===== src/rtl/palette_writer_if.sv =====
// Host write bus and palette RAM write port for palette_writer.
// The master modport is the host side; the slave modport is the writer.
interface palette_writer_if;
  logic        idx_wr_i;
  logic [7:0]  idx_data_i;
  logic        col_wr_i;
  logic [15:0] col_data_i;
  logic        blank_i;
  logic        ovf_clr_i;
  logic        full_o;
  logic        busy_o;
  logic        overflow_o;
  logic        pal_wr_en_o;
  logic [7:0]  pal_wr_addr_o;
  logic [15:0] pal_wr_data_o;

  modport master (
    output idx_wr_i, idx_data_i, col_wr_i, col_data_i, blank_i, ovf_clr_i,
    input  full_o, busy_o, overflow_o, pal_wr_en_o, pal_wr_addr_o, pal_wr_data_o
  );

  modport slave (
    input  idx_wr_i, idx_data_i, col_wr_i, col_data_i, blank_i, ovf_clr_i,
    output full_o, busy_o, overflow_o, pal_wr_en_o, pal_wr_addr_o, pal_wr_data_o
  );
endinterface


===== src/rtl/palette_writer.sv =====
// Palette RAM write front end: auto-incrementing index, {addr,colour} FIFO,
// and a drain that writes the palette one entry per cycle (blanking only by default).
module palette_writer #(
  parameter int FIFO_DEPTH = 4,
  parameter bit BLANK_ONLY = 1'b1
) (
  input  logic             clk,
  input  logic             reset_i,
  palette_writer_if.slave  bus
);

  localparam int AW = (FIFO_DEPTH > 1) ? $clog2(FIFO_DEPTH) : 1;
  localparam int CW = AW + 1;
  localparam logic [CW-1:0] DEPTH_C = CW'(FIFO_DEPTH);

  typedef struct packed {
    logic [7:0]  addr;
    logic [15:0] colour;
  } entry_t;

  entry_t          fifo_q [FIFO_DEPTH];
  logic [AW-1:0]   wr_ptr_q, wr_ptr_d;
  logic [AW-1:0]   rd_ptr_q, rd_ptr_d;
  logic [CW-1:0]   cnt_q, cnt_d;
  logic [7:0]      idx_q, idx_d;
  logic            ovf_q, ovf_d;
  logic            wr_en_q, wr_en_d;
  logic [7:0]      wr_addr_q, wr_addr_d;
  logic [15:0]     wr_data_q, wr_data_d;

  logic            pop;
  logic            push;
  logic            drop;
  logic [7:0]      push_idx;
  entry_t          head;

  function automatic logic [AW-1:0] ptr_inc(input logic [AW-1:0] p);
    return p + AW'(1);
  endfunction

  assign head     = fifo_q[rd_ptr_q];
  assign pop      = (cnt_q != '0) && (bus.blank_i || !BLANK_ONLY);
  // A pop on the same edge frees a slot, so a full FIFO can still accept.
  assign push     = bus.col_wr_i && ((cnt_q != DEPTH_C) || pop);
  assign drop     = bus.col_wr_i && !push;
  assign push_idx = bus.idx_wr_i ? bus.idx_data_i : idx_q;

  always_comb begin
    idx_d     = push_idx;
    wr_ptr_d  = wr_ptr_q;
    rd_ptr_d  = rd_ptr_q;
    cnt_d     = cnt_q;
    ovf_d     = ovf_q;
    wr_en_d   = 1'b0;
    wr_addr_d = wr_addr_q;
    wr_data_d = wr_data_q;

    if (push) begin
      idx_d    = push_idx + 8'd1;
      wr_ptr_d = ptr_inc(wr_ptr_q);
    end

    if (pop) begin
      rd_ptr_d  = ptr_inc(rd_ptr_q);
      wr_en_d   = 1'b1;
      wr_addr_d = head.addr;
      wr_data_d = head.colour;
    end

    case ({push, pop})
      2'b10:   cnt_d = cnt_q + CW'(1);
      2'b01:   cnt_d = cnt_q - CW'(1);
      default: cnt_d = cnt_q;
    endcase

    // Set has priority over clear so a drop is never lost.
    if (bus.ovf_clr_i) ovf_d = 1'b0;
    if (drop)          ovf_d = 1'b1;
  end

  always_ff @(posedge clk) begin
    if (reset_i) begin
      wr_ptr_q  <= '0;
      rd_ptr_q  <= '0;
      cnt_q     <= '0;
      idx_q     <= 8'h00;
      ovf_q     <= 1'b0;
      wr_en_q   <= 1'b0;
      wr_addr_q <= 8'h00;
      wr_data_q <= 16'h0000;
    end else begin
      wr_ptr_q  <= wr_ptr_d;
      rd_ptr_q  <= rd_ptr_d;
      cnt_q     <= cnt_d;
      idx_q     <= idx_d;
      ovf_q     <= ovf_d;
      wr_en_q   <= wr_en_d;
      wr_addr_q <= wr_addr_d;
      wr_data_q <= wr_data_d;
    end
  end

  // Storage needs no reset: pointers and count alone define validity.
  always_ff @(posedge clk) begin
    if (push && !reset_i) begin
      fifo_q[wr_ptr_q] <= '{addr: push_idx, colour: bus.col_data_i};
    end
  end

  assign bus.full_o        = (cnt_q == DEPTH_C);
  assign bus.busy_o        = (cnt_q != '0) || wr_en_q;
  assign bus.overflow_o    = ovf_q;
  assign bus.pal_wr_en_o   = wr_en_q;
  assign bus.pal_wr_addr_o = wr_addr_q;
  assign bus.pal_wr_data_o = wr_data_q;

endmodule


===== src/flat_wrapper.sv =====
// flat-port wrapper written by rule: the top's interface ports become plain ports
module palette_writer_flat 
#(
  parameter int FIFO_DEPTH = 4,
  parameter bit BLANK_ONLY = 1'b1
)
  (clk, reset_i, bus_idx_wr_i, bus_idx_data_i, bus_col_wr_i, bus_col_data_i, bus_blank_i, bus_ovf_clr_i, bus_full_o, bus_busy_o, bus_overflow_o, bus_pal_wr_en_o, bus_pal_wr_addr_o, bus_pal_wr_data_o);
  palette_writer_if bus_i ();
  input  logic clk;
  input  logic reset_i;
  input wire logic [$bits(bus_i.idx_wr_i)-1:0] bus_idx_wr_i;
  input wire logic [$bits(bus_i.idx_data_i)-1:0] bus_idx_data_i;
  input wire logic [$bits(bus_i.col_wr_i)-1:0] bus_col_wr_i;
  input wire logic [$bits(bus_i.col_data_i)-1:0] bus_col_data_i;
  input wire logic [$bits(bus_i.blank_i)-1:0] bus_blank_i;
  input wire logic [$bits(bus_i.ovf_clr_i)-1:0] bus_ovf_clr_i;
  output wire logic [$bits(bus_i.full_o)-1:0] bus_full_o;
  output wire logic [$bits(bus_i.busy_o)-1:0] bus_busy_o;
  output wire logic [$bits(bus_i.overflow_o)-1:0] bus_overflow_o;
  output wire logic [$bits(bus_i.pal_wr_en_o)-1:0] bus_pal_wr_en_o;
  output wire logic [$bits(bus_i.pal_wr_addr_o)-1:0] bus_pal_wr_addr_o;
  output wire logic [$bits(bus_i.pal_wr_data_o)-1:0] bus_pal_wr_data_o;
  assign bus_i.idx_wr_i = bus_idx_wr_i;
  assign bus_i.idx_data_i = bus_idx_data_i;
  assign bus_i.col_wr_i = bus_col_wr_i;
  assign bus_i.col_data_i = bus_col_data_i;
  assign bus_i.blank_i = bus_blank_i;
  assign bus_i.ovf_clr_i = bus_ovf_clr_i;
  assign bus_full_o = bus_i.full_o;
  assign bus_busy_o = bus_i.busy_o;
  assign bus_overflow_o = bus_i.overflow_o;
  assign bus_pal_wr_en_o = bus_i.pal_wr_en_o;
  assign bus_pal_wr_addr_o = bus_i.pal_wr_addr_o;
  assign bus_pal_wr_data_o = bus_i.pal_wr_data_o;
  palette_writer #(.FIFO_DEPTH(FIFO_DEPTH), .BLANK_ONLY(BLANK_ONLY)) u_core (.clk(clk), .reset_i(reset_i), .bus(bus_i));
endmodule

===== config.mk =====
export PLATFORM = asap7
export DESIGN_NAME = palette_writer_flat
export DESIGN_NICKNAME = d
export VERILOG_FILES = /design/src/rtl/palette_writer_if.sv /design/src/rtl/palette_writer.sv /design/src/flat_wrapper.sv
export SDC_FILE = /design/constraint.sdc
export NUM_CORES = 1
export LEC_CHECK = 0
export BUFFER_PORTS_ARGS = -buffer_cell BUFx2_ASAP7_75t_R
export CAP_MARGIN = 20
export CORE_MARGIN = 2.5
export CORE_UTILIZATION = 47
export CORNER = BC
export DETAILED_ROUTE_END_ITERATION = 12
export GPL_ROUTABILITY_DRIVEN = 0
export PLACE_DENSITY = 0.66
export SLEW_MARGIN = 20
export SYNTH_ARGS = -nofsm -noshare
export SYNTH_HDL_FRONTEND = slang
export SYNTH_SLANG_ARGS = --single-unit

===== constraint.sdc =====
# times in ps, capacitances in fF
create_clock -name clk -period 585 [get_ports clk]
set_clock_uncertainty 5 [all_clocks]
set_input_delay 29.25 -clock clk [delete_from_list [all_inputs] [get_ports clk]]
set_output_delay 29.25 -clock clk [all_outputs]
set_load 0.5 [all_outputs]

# --- Word level (Yosys, flattened, before mapping) ---
# Memory sizes are Yosys's and may differ from the RTL's. A register that Yosys moved wholly into a read port is not among the register bits.
# Index checks and enable logic that the tools add are counted.
word_totals:
  n_memories: 1
  mem_bits_rw: 96
  word_cells: 35
  ff_bits: 17
  inputBits: 30
op_classes:
  eq_ne: 4
  reduce_logical: 11
  addsub: 5
  muxes: 8
memory_table:
  columns: ["memory", "depth", "word_bits", "read_ports", "rd_ports_with_merged_regs", "wr", "line_no", "text"]
  rows:
  - ["u_core.fifo_q", 4, 24, 1, 1, 1, "palette_writer.sv:21", "entry_t fifo_q [FIFO_DEPTH];"]
ops:
  columns: ["op", "count"]
  rows:
  - ["$mux 8", 2]
  - ["$add 8x1->8 const B", 1]
  - ["$pmux 3 s2", 1]
  - ["$mux 1", 5]
  - ["$add 2x1->2 const B", 2]
  - ["$logic_and 1x1->1", 4]
  - ["$reduce_bool 2->1", 2]
  - ["$add 3x1->3 const B", 1]
  - ["$eq 3x3->1 const B", 1]
  - ["$ne 3x3->1 const B", 1]
  - ["$reduce_bool 3->1", 1]
  - ["$sub 3x1->3 const B", 1]
  - ["$eq 2x1->1 const B", 1]
  - ["$eq 2x2->1 const B", 1]
  - ["$logic_not 1->1", 2]
  - ["$logic_or 1x1->1", 2]

# --- Depth between registers and ports, before layout ---
# Gate-level depths: netlist (run 1).
depth:
  depth_word: 7
  mapped_depth: 8
  ltp_nobuf: 5

# --- Worst setup path before layout (run 1) ---
# OpenSTA, ideal clock, no wires.
synth_path:
  path_type: "register to register"
  startpoint: "register u_core.cnt_q[2]"
  endpoint: "memory u_core.fifo_q[0][20] (netlist name)"
  n_path_buf: 2
  required_ps: 564.9
  arrival_time_ps: 176.9
  setup_time_ps: 15.1
  setup_slack_ps: 388.0
  path_stages_with_launch: 8
  path_cell_list: "DFFHQNx1 -> INVx1 -> AND4x2 -> OR5x1 -> BUFx3 -> BUFx4f -> NAND2x1 -> OA21x2"
synth_between:
  elab_chain_len: 7
  elab_cells_between_ends: 8
synth_lines:
  columns: ["item", "line_no", "text"]
  rows:
  - ["start, declared", "palette_writer.sv:24", "logic [CW-1:0] cnt_q, cnt_d;"]
  - ["start signal, assigned", "palette_writer.sv:94", "cnt_q <= cnt_d;"]
  - ["$reduce_bool 3->1", "palette_writer.sv:42", "assign pop = (cnt_q != '0) && (bus.blank_i || !BLANK_ONLY);"]
  - ["$logic_and 1x1->1", "palette_writer.sv:42", null]
  - ["$logic_or 1x1->1 *", "palette_writer.sv:44", "assign push = bus.col_wr_i && ((cnt_q != DEPTH_C) || pop);"]
  - ["$logic_and 1x1->1 *", "palette_writer.sv:44", null]
  - ["$logic_and 1x1->1 *", "palette_writer.sv:105", "if (push && !reset_i) begin"]
  - ["$mux 1 *", "palette_writer.sv:105", null]
  - ["$mux 1 (implied by the code) *", "palette_writer.sv:106", "fifo_q[wr_ptr_q] <= '{addr: push_idx, colour: bus.col_data_i};"]
  - ["end, declared", "palette_writer.sv:21", null]
# Every way passes the cells marked *; elsewhere a longest branch is shown, timed or not.

==> metrics.txt, run 1 <==
Skew-Pair Late Insertion Delay 63 ps; initial DRC count 94; CTS max path bufs 2; Power Total 0.00132 W; Worst EP arrival 334 ps; M4 wire length 97 um; ranking of synthesized cells by area DFFHQNx1 43%, OA21x2 14%, NAND2x1 12%, OA211x2 4.5%, INVx1 3.9%; CORE AREA 194 um^2; largest net degree at the start of global routing 67; post-route M2 wirelength 698 um; drt first pass iters 4; Mapped Area 94.0 um^2; Core Util, Final 54.0%; Syn Nets 751; Root Buffer BUFx4; Chip Width 19.1 um; Relative slew margins 35.8%; Sw Ratio 25.1%; cts bufs inserted 17; post-CTS setup buffers 0; status complete, no violations; Setup TNS 0 ps; ys async rst share 0%; Routed WL 1690 um; HPWL Detailed 1100 um; wire per inst 1.87 um; initial core utilization 48.4%; internal power 0.000985 W; area delta synth->final 11.5%; Setup crit start kind flop; Antenna diodes 0; slowest stage delay, CP 97 ps; Hold Vio Cnt, Final 0; sw power 0.000331 W; Seq pwr share 44.1%; number of remaining DRC errors 0; clock period minus worst slack 286 ps; CP Capture Type flop; final antenna-violating net count 0; DR vias/cell 6.64; CP max FO 30; Synth cell types 32; fill count 969; Pwr Density 12600 nW/um^2; Synth top area share 42.5%; WL M3 859 um; actual slew at the worst max-slew pin 205 ps; HP Class input port to flop; Synth Register Bits 137; top-level port count 58; nets@finish 820; total grt overflow 0; RSZ-0062 raised after global routing no; total leakage power 66.8 nW; port bufs 57; Syn Inst Count 721; fmax 3.50 GHz; Post-synth top flop DFFHQNx1; clock sink count 137; Final setup viols 0; gr usage total 5.63%; Max VDD drop 3480 uV; H-tree depth 4; CTS tree done; Final period util 48.9%; Critical Path RT 633 ps; Slowest cell on crit path DFFHQNx1; combinational share of power 22.4%; Clk pin slew, worst setup/hold paths 12 ps; Seq/Total Area, Yosys 42.5%; die area 366 um^2; clock share of power 33.5%; routed vias 6007; row count 51; CP Class flop to flop; first-pass GRT wire length 2710 um; share of cells above drive strength 1 43.6%; crit-path cells INVx1 > AND3x1 > OA211x2 > OA21x2; max cap viols 0; vias in the first global route 5706; syn avg cell area 0.130 um^2; Yosys top cell by area DFFHQNx1; synth warn 1; Die Y 19.1 um; Pins Over Slew Limit 0
logic make-up after synthesis:
kind of cell    after synthesis  share of synthesized area, %
flops                       137                          42.5
xor+xnor                      6                          1.02
compound gates              214                          23.8
buf+inv                     136                          10.7
simple gates                228                          22.0
final timing paths:
path / slack (ps) / start / endpoint / cells past startpoint
setup / recovery: 299 / u_core.rd_ptr_q[0]$_SDFFE_PP0P_ / u_core.bus.pal_wr_data_o[11]$_SDFFE_PP0P_ / 4
hold / removal: 2 / bus_idx_data_i[7] / u_core.idx_q[7]$_SDFF_PP0_ / 4
setup reg to reg: 299 / u_core.rd_ptr_q[0]$_SDFFE_PP0P_ / u_core.bus.pal_wr_data_o[11]$_SDFFE_PP0P_ / 4
hold reg to reg: 40 / u_core.fifo_q[2][7]$_DFFE_PP_ / u_core.fifo_q[2][7]$_DFFE_PP_ / 2
flip-flops by register name, summed over array words and instances, names as in the netlist:
register	flops
u_core.rd_ptr_q	2
u_core.bus.pal_wr_en_o	1
u_core.wr_ptr_q	2
u_core.bus.overflow_o	1
u_core.cnt_q	3
u_core.bus.pal_wr_addr_o	8
u_core.idx_q	8
u_core.fifo_q	96
u_core.bus.pal_wr_data_o	16
power by group through the flow:
stage / clock (W) / sequential, W / combinational [W]
floorplan: 0 / 0.000581 / 0.000270
finish: 0.000440 / 0.000581 / 0.000295
CTS: 0.000444 / 0.000581 / 0.000295
global route: 0.000456 / 0.000585 / 0.000311
global placement: 0 / 0.000591 / 0.000283
detailed placement: 0 / 0.000591 / 0.000287
metrics by stage:
step	hold slack, ps	cell area [um^2]	worst slack (ps)	std cells
after floorplan	27.8	94.0	388	721
after global placement	38.9	95.0	297	830
after detailed placement	39.1	95.0	293	830
after CTS	0.190	104	298	902
after global routing	0.548	105	288	905
final	2.02	105	299	905
area by class of cell:
class                      instances  area, um^2  area share [%]
tap                              102        2.97            2.84
multi-input combinational        448        44.0            42.0
sequential                       137        40.0            38.1
clock buffer                      27        5.96            5.69
inverter                          85        3.78            3.60
clock inverter                     5       0.394           0.376
timing repair buffer             101        7.70            7.35
layer usage:
metal  up-vias  share of wire, %  GRT usage, %
M7           -                 0             0
M3         213                51          11.8
M2        3239                41          11.9
M5           0               2.2          1.39
M1        2498                 -             -
M4          57               5.7          2.06
M6           0                 0             0
Yosys cell counts, types with 2 or more instances:
cell / n
AND2x2: 21
AND3x1: 24
AND4x1: 3
AO21x1: 25
AO21x2: 14
AOI211x1: 2
AOI21x1: 2
BUFx12f: 9
BUFx2: 24
BUFx3: 5
BUFx4f: 7
BUFx6f: 6
DFFHQNx1: 137
INVx1: 83
NAND2x1: 133
NAND3x1: 3
NOR2x1: 24
OA211x2: 36
OA21x2: 130
OAI21x1: 4
OR3x1: 10
OR4x1: 2
OR5x1: 2
OR5x2: 3
XNOR2x2: 5
layout by cell type (no fill, tap or decap), types with 3 or more instances in the layout:
cell type,synthesis,layout
AND3x1,24,24
XNOR2x2,5,5
OR5x2,3,3
OR3x1,10,10
NAND2x1,133,133
OA21x2,130,130
AND2x2,21,21
BUFx2,24,98
BUFx4f,7,3
AO21x1,25,25
BUFx12,0,6
OA211x2,36,36
INVx1,83,83
INVx3,0,4
NAND3x1,3,3
BUFx24,0,3
DFFHQNx1,137,136
AO21x2,14,14
AND4x1,3,3
BUFx10,0,16
NOR2x1,24,24
OAI21x1,4,4
worst max-delay path, delay by kind of cell, from the launching register on:
family	cells	cell delay, ps
flops	1	97
compound gates	2	44
simple gates	1	55
buf+inv	1	68
repair_timing:
| item | in CTS | in global routing |
|---|---|---|
| hold buffers | 40 | 1 |
| endpoints found under the hold margin | 73 | 1 |
| gates resized for setup | 0 | 0 |
(Power assumes the default switching activity.)
==> inputs of run 2 (changes only) <==
==> constraint.sdc (replaced) <==
# times in ps, capacitances in fF
create_clock -name clk -period 300 [get_ports clk]
set_clock_uncertainty 5 [all_clocks]
set_input_delay 15 -clock clk [delete_from_list [all_inputs] [get_ports clk]]
set_output_delay 15 -clock clk [all_outputs]
set_load 0.5 [all_outputs]
==> run 2 against run 1 <==
- core utilization rose by 2.2 points
- fmax rose by 16%
- global-route usage up 0.37 points
- wire length is 5.7% higher
- flip-flop and latch count unchanged
- design area increased by 4.1%
- final cell count is 6.1% higher
- critical path depth grew 3
- total power is 99% higher
- worst setup slack worse by 240 ps
- sequential share of layout area decreased by 1.5 points
- largest power group unchanged
==> metrics.txt, run 2 (synthesis results as in run 1) <==
status complete, no violations; HP Start bus_col_data_i[5]; largest net degree at the start of global routing 49 (-27%); CORE AREA 194 um^2 (unchanged); HP Class input port to flop; Final setup viols 0 (unchanged); DR vias/cell 6.62 (-0.31%); Crit. Startpoint u_core.cnt_q[2]$_SDFFE_PP0P_; number of remaining DRC errors 0 (unchanged); CP Class flop to flop; H-tree depth 4 (unchanged); row count 51 (unchanged); Setup crit start kind flop; CTS tree done; Critical Path RT 349 ps (-285 ps); R2R Path Start u_core.cnt_q[2]$_SDFFE_PP0P_; Hold Path Cell Cnt 5 (+1); Clk pin slew, worst setup/hold paths 11 ps (about the same); die area 366 um^2 (unchanged); actual slew at the worst max-slew pin 130 ps (-75.5 ps); total grt overflow 0 (unchanged); max cap viols 0 (unchanged); Root Buffer BUFx4; r2r endpoint u_core.fifo_q[3][2]$_DFFE_PP_; hold path endpoint u_core.fifo_q[0][5]$_DFFE_PP_; Routed WL 1790 um (+5.7%); Max VDD drop 6500 uV (+87%); clock sink count 137 (unchanged); r2r worst-path depth 7 (+3); fmax 4.07 GHz (+16%); WL M3 866 um (+0.81%); gr usage total 6.01% (+0.37 points); Setup TNS 0 ps (unchanged); CTS max path bufs 2 (unchanged); Most flops, register u_core.fifo_q; top-level port count 58 (unchanged); CP Capture Type flop; routed vias 6352 (+5.7%); max reg flops 96 (unchanged); Worst R2R Setup Slack 54 ps (-245 ps); initial core utilization 48.4% (unchanged); drt first pass iters 4 (unchanged); RSZ-0062 raised after global routing no; total leakage power 71.0 nW (+6.2%); final antenna-violating net count 0 (unchanged); Worst EP arrival 294 ps (-40 ps); cts bufs inserted 17 (unchanged); area delta synth->final 16.0%; HPWL Detailed 1160 um (+5.6%); commonest non-fill, non-tap cell in the layout BUFx2; wire per inst 1.87 um (-0.33%); post-CTS setup buffers 0 (unchanged); Pwr Density 24100 nW/um^2 (+92%); port bufs 57 (unchanged); clock period minus worst slack 246 ps (-40.4 ps); Relative slew margins 59.4% (+24 points); vias in the first global route 5976 (+4.7%); nets@finish 875 (+6.7%); M4 wire length 108 um (+11%); CP max FO 21 (-30%); Die Y 19.1 um (unchanged); commonest non-fill, non-tap cells in the layout 149 x BUFx2, 136 x DFFHQNx1, 133 x NAND2x1, 130 x OA21x2, 83 x INVx1; initial DRC count 120 (+28%); Worst Hold Slack 2.72 ps (+0.696 ps); Pins Over Slew Limit 0 (unchanged); Chip Width 19.1 um (unchanged); Top Layer Used M5; Hold Vio Cnt, Final 0 (unchanged); Antenna diodes 0 (unchanged); Final period util 81.9% (+33 points); share of cells above drive strength 1 47.2% (+3.6 points); post-route M2 wirelength 757 um (+8.5%); first-pass GRT wire length 2870 um (+6.0%); Skew-Pair Late Insertion Delay 62 ps (about the same)
## run 2: repair_timing
action                                 in CTS  in global routing
hold buffers                               87                  1
gates resized for setup                     0                  0
endpoints found under the hold margin     107                  1
## run 2: power breakdown
part / internal [W] / switching, W / total (W) / leakage, nW
logic: 0.000387 / 0.000233 / 0.000621 / 44.3
clock network: 0.000599 / 0.000278 / 0.000877 / 6.15
registers: 0.000993 / 0.000132 / 0.00113 / 20.6
## run 2: stage by stage
step	instance area, um^2	util [%]	setup slack (ps)	total power [W]	cells
global placement	96.1	49.5	68.3	0.00171	840
finish	109	56.2	54.4	0.00262	960
floorplan	94.0	-	103	0.00166	721
global route	109	56.2	49.2	0.00269	960
detailed placement	96.1	49.5	65.4	0.00172	840
CTS	109	56.1	58.7	0.00263	959
## run 2: routing by layer
layer,up-vias,track usage [%]
M1,2608,-
M6,0,0
M7,-,0
M3,262,12.1
M2,3417,13.3
M5,0,1.88
M4,65,1.81
## run 2: worst max-delay path by stage
stage / endpoint / slack (ps) / cells after the start
3_5_place_dp: u_core.fifo_q[3][5]$_DFFE_PP_ / 65 / 6
3_3_place_gp: u_core.fifo_q[3][3]$_DFFE_PP_ / 68 / 6
4_1_cts: u_core.fifo_q[3][10]$_DFFE_PP_ / 59 / 7
6_report: u_core.fifo_q[3][2]$_DFFE_PP_ / 54 / 7
2_1_floorplan: u_core.fifo_q[0][20]$_DFFE_PP_ / 103 / 7
5_1_grt: u_core.fifo_q[3][10]$_DFFE_PP_ / 49 / 7
## run 2: critical path, cell delays in order (launching register included)
cell      delay [ps]
DFFHQNx1          53
INVx1             16
AND4x2            20
OR5x2             64
BUFx6f            30
NAND2x1           12
OA21x2            16
BUFx2             12
## run 2: area by class of cell
type | instances | area [um^2]
inverters | 85 | 3.78
well taps | 102 | 2.97
repair buffers | 156 | 11.8
flip-flops and latches | 137 | 40.0
multi-input cells | 448 | 44.0
fillers | 987 | 85.0
clock buffers | 32 | 6.49
==> inputs of run 3 (changes only) <==
==> constraint.sdc (replaced) <==
# times in ps, capacitances in fF
create_clock -name clk -period 245 [get_ports clk]
set_clock_uncertainty 5 [all_clocks]
set_input_delay 12.25 -clock clk [delete_from_list [all_inputs] [get_ports clk]]
set_output_delay 12.25 -clock clk [all_outputs]
set_load 0.5 [all_outputs]
==> run 3 against run 2 <==
- wire length is the same
- register-to-register slack got worse by 51 ps
- final cell count is 2.4% higher
- via count increased by 0.60%
- core utilization rose by 0.34 points
- first-iteration DRC count up 18%
- critical path depth unchanged
- worst hold slack lost 0.94 ps
- fmax increased by 1.8%
==> metrics.txt, run 3 (synthesis results as in run 1) <==
status complete, no violations; CORE AREA 194 um^2 (unchanged); Max VDD drop 7480 uV (+15%); initial DRC count 142 (+18%); Pwr Density 27800 nW/um^2 (+15%); final antenna-violating net count 0 (unchanged); gr usage total 5.98% (-0.026 points); Most flops, register u_core.fifo_q; max reg flops 96 (unchanged); fill count 1017 (+3.0%); Setup crit start kind flop; CP Class flop to flop; Antenna diodes 0 (unchanged); total grt overflow 0 (unchanged); dpl ws 22.8 ps (-42.6 ps); HPWL Detailed 1150 um (-0.95%); post-CTS resize count 0 (unchanged); wire per inst 1.82 um (-2.3%); Critical Path RT 294 ps (-54 ps); Hold Path Cell Cnt 5 (unchanged); commonest non-fill, non-tap cells in the layout 167 x BUFx2, 136 x DFFHQNx1, 133 x NAND2x1, 130 x OA21x2, 83 x INVx1; CTS tree done; placed cell areas 96.5 um^2 (+0.42%); HP Class input port to flop; actual slew at the worst max-slew pin 96.4 ps (-33.5 ps); CP max FO 48 (+130%); routed vias 6390 (+0.60%); port bufs 57 (unchanged); commonest non-fill, non-tap cell in the layout BUFx2; HP Start bus_col_data_i[7]; post-route M2 wirelength 725 um (-4.2%); nets@finish 898 (+2.6%); cell total after placement 844 (+0.48%); clock sink count 137 (unchanged); Die Y 19.1 um (unchanged); vias in the first global route 6179 (+3.4%); share of cells above drive strength 1 48.6% (+1.4 points); Final Cell Area 110 um^2 (+0.60%); drt first pass iters 4 (unchanged); Final period util 98.5% (+17 points); die area 366 um^2 (unchanged); Routed WL 1790 um (unchanged); CTS max path bufs 2 (unchanged); largest net degree at the start of global routing 49 (unchanged); clock period minus worst slack 241 ps (-4.23 ps); post-CTS setup buffers 0 (unchanged); Setup TNS 0 ps (unchanged); M4 wire length 105 um (-2.8%); number of remaining DRC errors 0 (unchanged); hold path endpoint u_core.fifo_q[3][7]$_DFFE_PP_; Final setup viols 0 (unchanged); r2r worst-path depth 7 (unchanged); cts bufs inserted 17 (unchanged); Worst R2R Setup Slack 4 ps (-51 ps); Root Buffer BUFx4; Pins Over Slew Limit 0 (unchanged); CP Capture Type flop; WL M3 918 um (+6.0%); r2r endpoint u_core.fifo_q[2][4]$_DFFE_PP_; R2R Path Start u_core.cnt_q[2]$_SDFFE_PP0P_; final worst setup slack 3.68 ps (-50.8 ps); Worst EP arrival 291 ps (-3 ps); area delta synth->final 16.7%; Skew-Pair Late Insertion Delay 63 ps (about the same); Relative slew margins 69.9% (+10 points); H-tree depth 4 (unchanged); RSZ-0062 raised after global routing no; fmax 4.14 GHz (+1.8%); Power Total 0.00305 W (+16%); Hold Vio Cnt, Final 0 (unchanged); initial core utilization 48.4% (unchanged); Clk pin slew, worst setup/hold paths 11 ps (about the same); total leakage power 71.0 nW (+0.11%); DR vias/cell 6.50 (-1.8%); Chip Width 19.1 um (unchanged); row count 51 (unchanged); top-level port count 58 (unchanged); max cap viols 0 (unchanged); final std cells w/o fill 983 (+2.4%); first-pass GRT wire length 2880 um (+0.42%)
==> run 3: how the worst max path moves through the flow <==
stage,start,endpoint,slack [ps],depth (start not counted)
finish,u_core.cnt_q[2]$_SDFFE_PP0P_,u_core.fifo_q[2][4]$_DFFE_PP_,4,7
global route,u_core.cnt_q[2]$_SDFFE_PP0P_,u_core.fifo_q[2][4]$_DFFE_PP_,4,7
CTS,u_core.cnt_q[2]$_SDFFE_PP0P_,u_core.fifo_q[1][10]$_DFFE_PP_,17,7
detailed placement,u_core.cnt_q[2]$_SDFFE_PP0P_,u_core.fifo_q[1][8]$_DFFE_PP_,23,6
global placement,u_core.cnt_q[1]$_SDFFE_PP0P_,u_core.bus.pal_wr_data_o[4]$_SDFFE_PP0P_,26,5
floorplan,u_core.cnt_q[2]$_SDFFE_PP0P_,u_core.fifo_q[0][20]$_DFFE_PP_,48,7
==> run 3: repair_timing <==
| action | in CTS | in global routing |
|---|---|---|
| setup endpoints to repair | 0 | 0 |
| hold buffers | 106 | 1 |
| endpoints found under the hold margin | 109 | 1 |
==> run 3: critical path, cell delays in order, from the launching register on <==
cell and delay (ps):
DFFHQNx1 54, INVx1 16, AND4x2 20, OR5x2 40
BUFx6f 25, NAND2x1 19, OA21x2 18, BUFx2 13
==> run 3: area by class of cell <==
class	instances	area (um^2)	share of cell area, %
clock inverter	3	0.248	0.226
timing repair buffer	179	13.6	12.4
multi-input combinational	448	44.0	40.1
clock buffer	29	5.10	4.65
inverter	85	3.78	3.44
tap	102	2.97	2.71
sequential	137	40.0	36.4
==> run 3: per-stage QoR <==
| step | hold WS [ps] | util, % |
|---|---|---|
| after floorplan | 10.8 | - |
| after global placement | 27.4 | 49.7 |
| after detailed placement | 27.6 | 49.7 |
| after CTS | 0.201 | 56.5 |
| after global routing | 0.240 | 56.5 |
| final | 1.78 | 56.5 |
==> run 3: layer usage <==
metal	track usage, %	vias to the layer above	share of wire (%)
M1	-	2654	-
M2	12.6	3472	40
M3	12.7	216	51
M4	2.15	48	5.9
M5	1.44	0	2.3
M6	0	0	0
M7	0	-	0
==> run 3: power by group <==
part	switching, W	internal [W]	total [W]
combinational	0.000286	0.000477	0.000764
sequential	0.000162	0.00122	0.00138
clock	0.000340	0.000566	0.000906
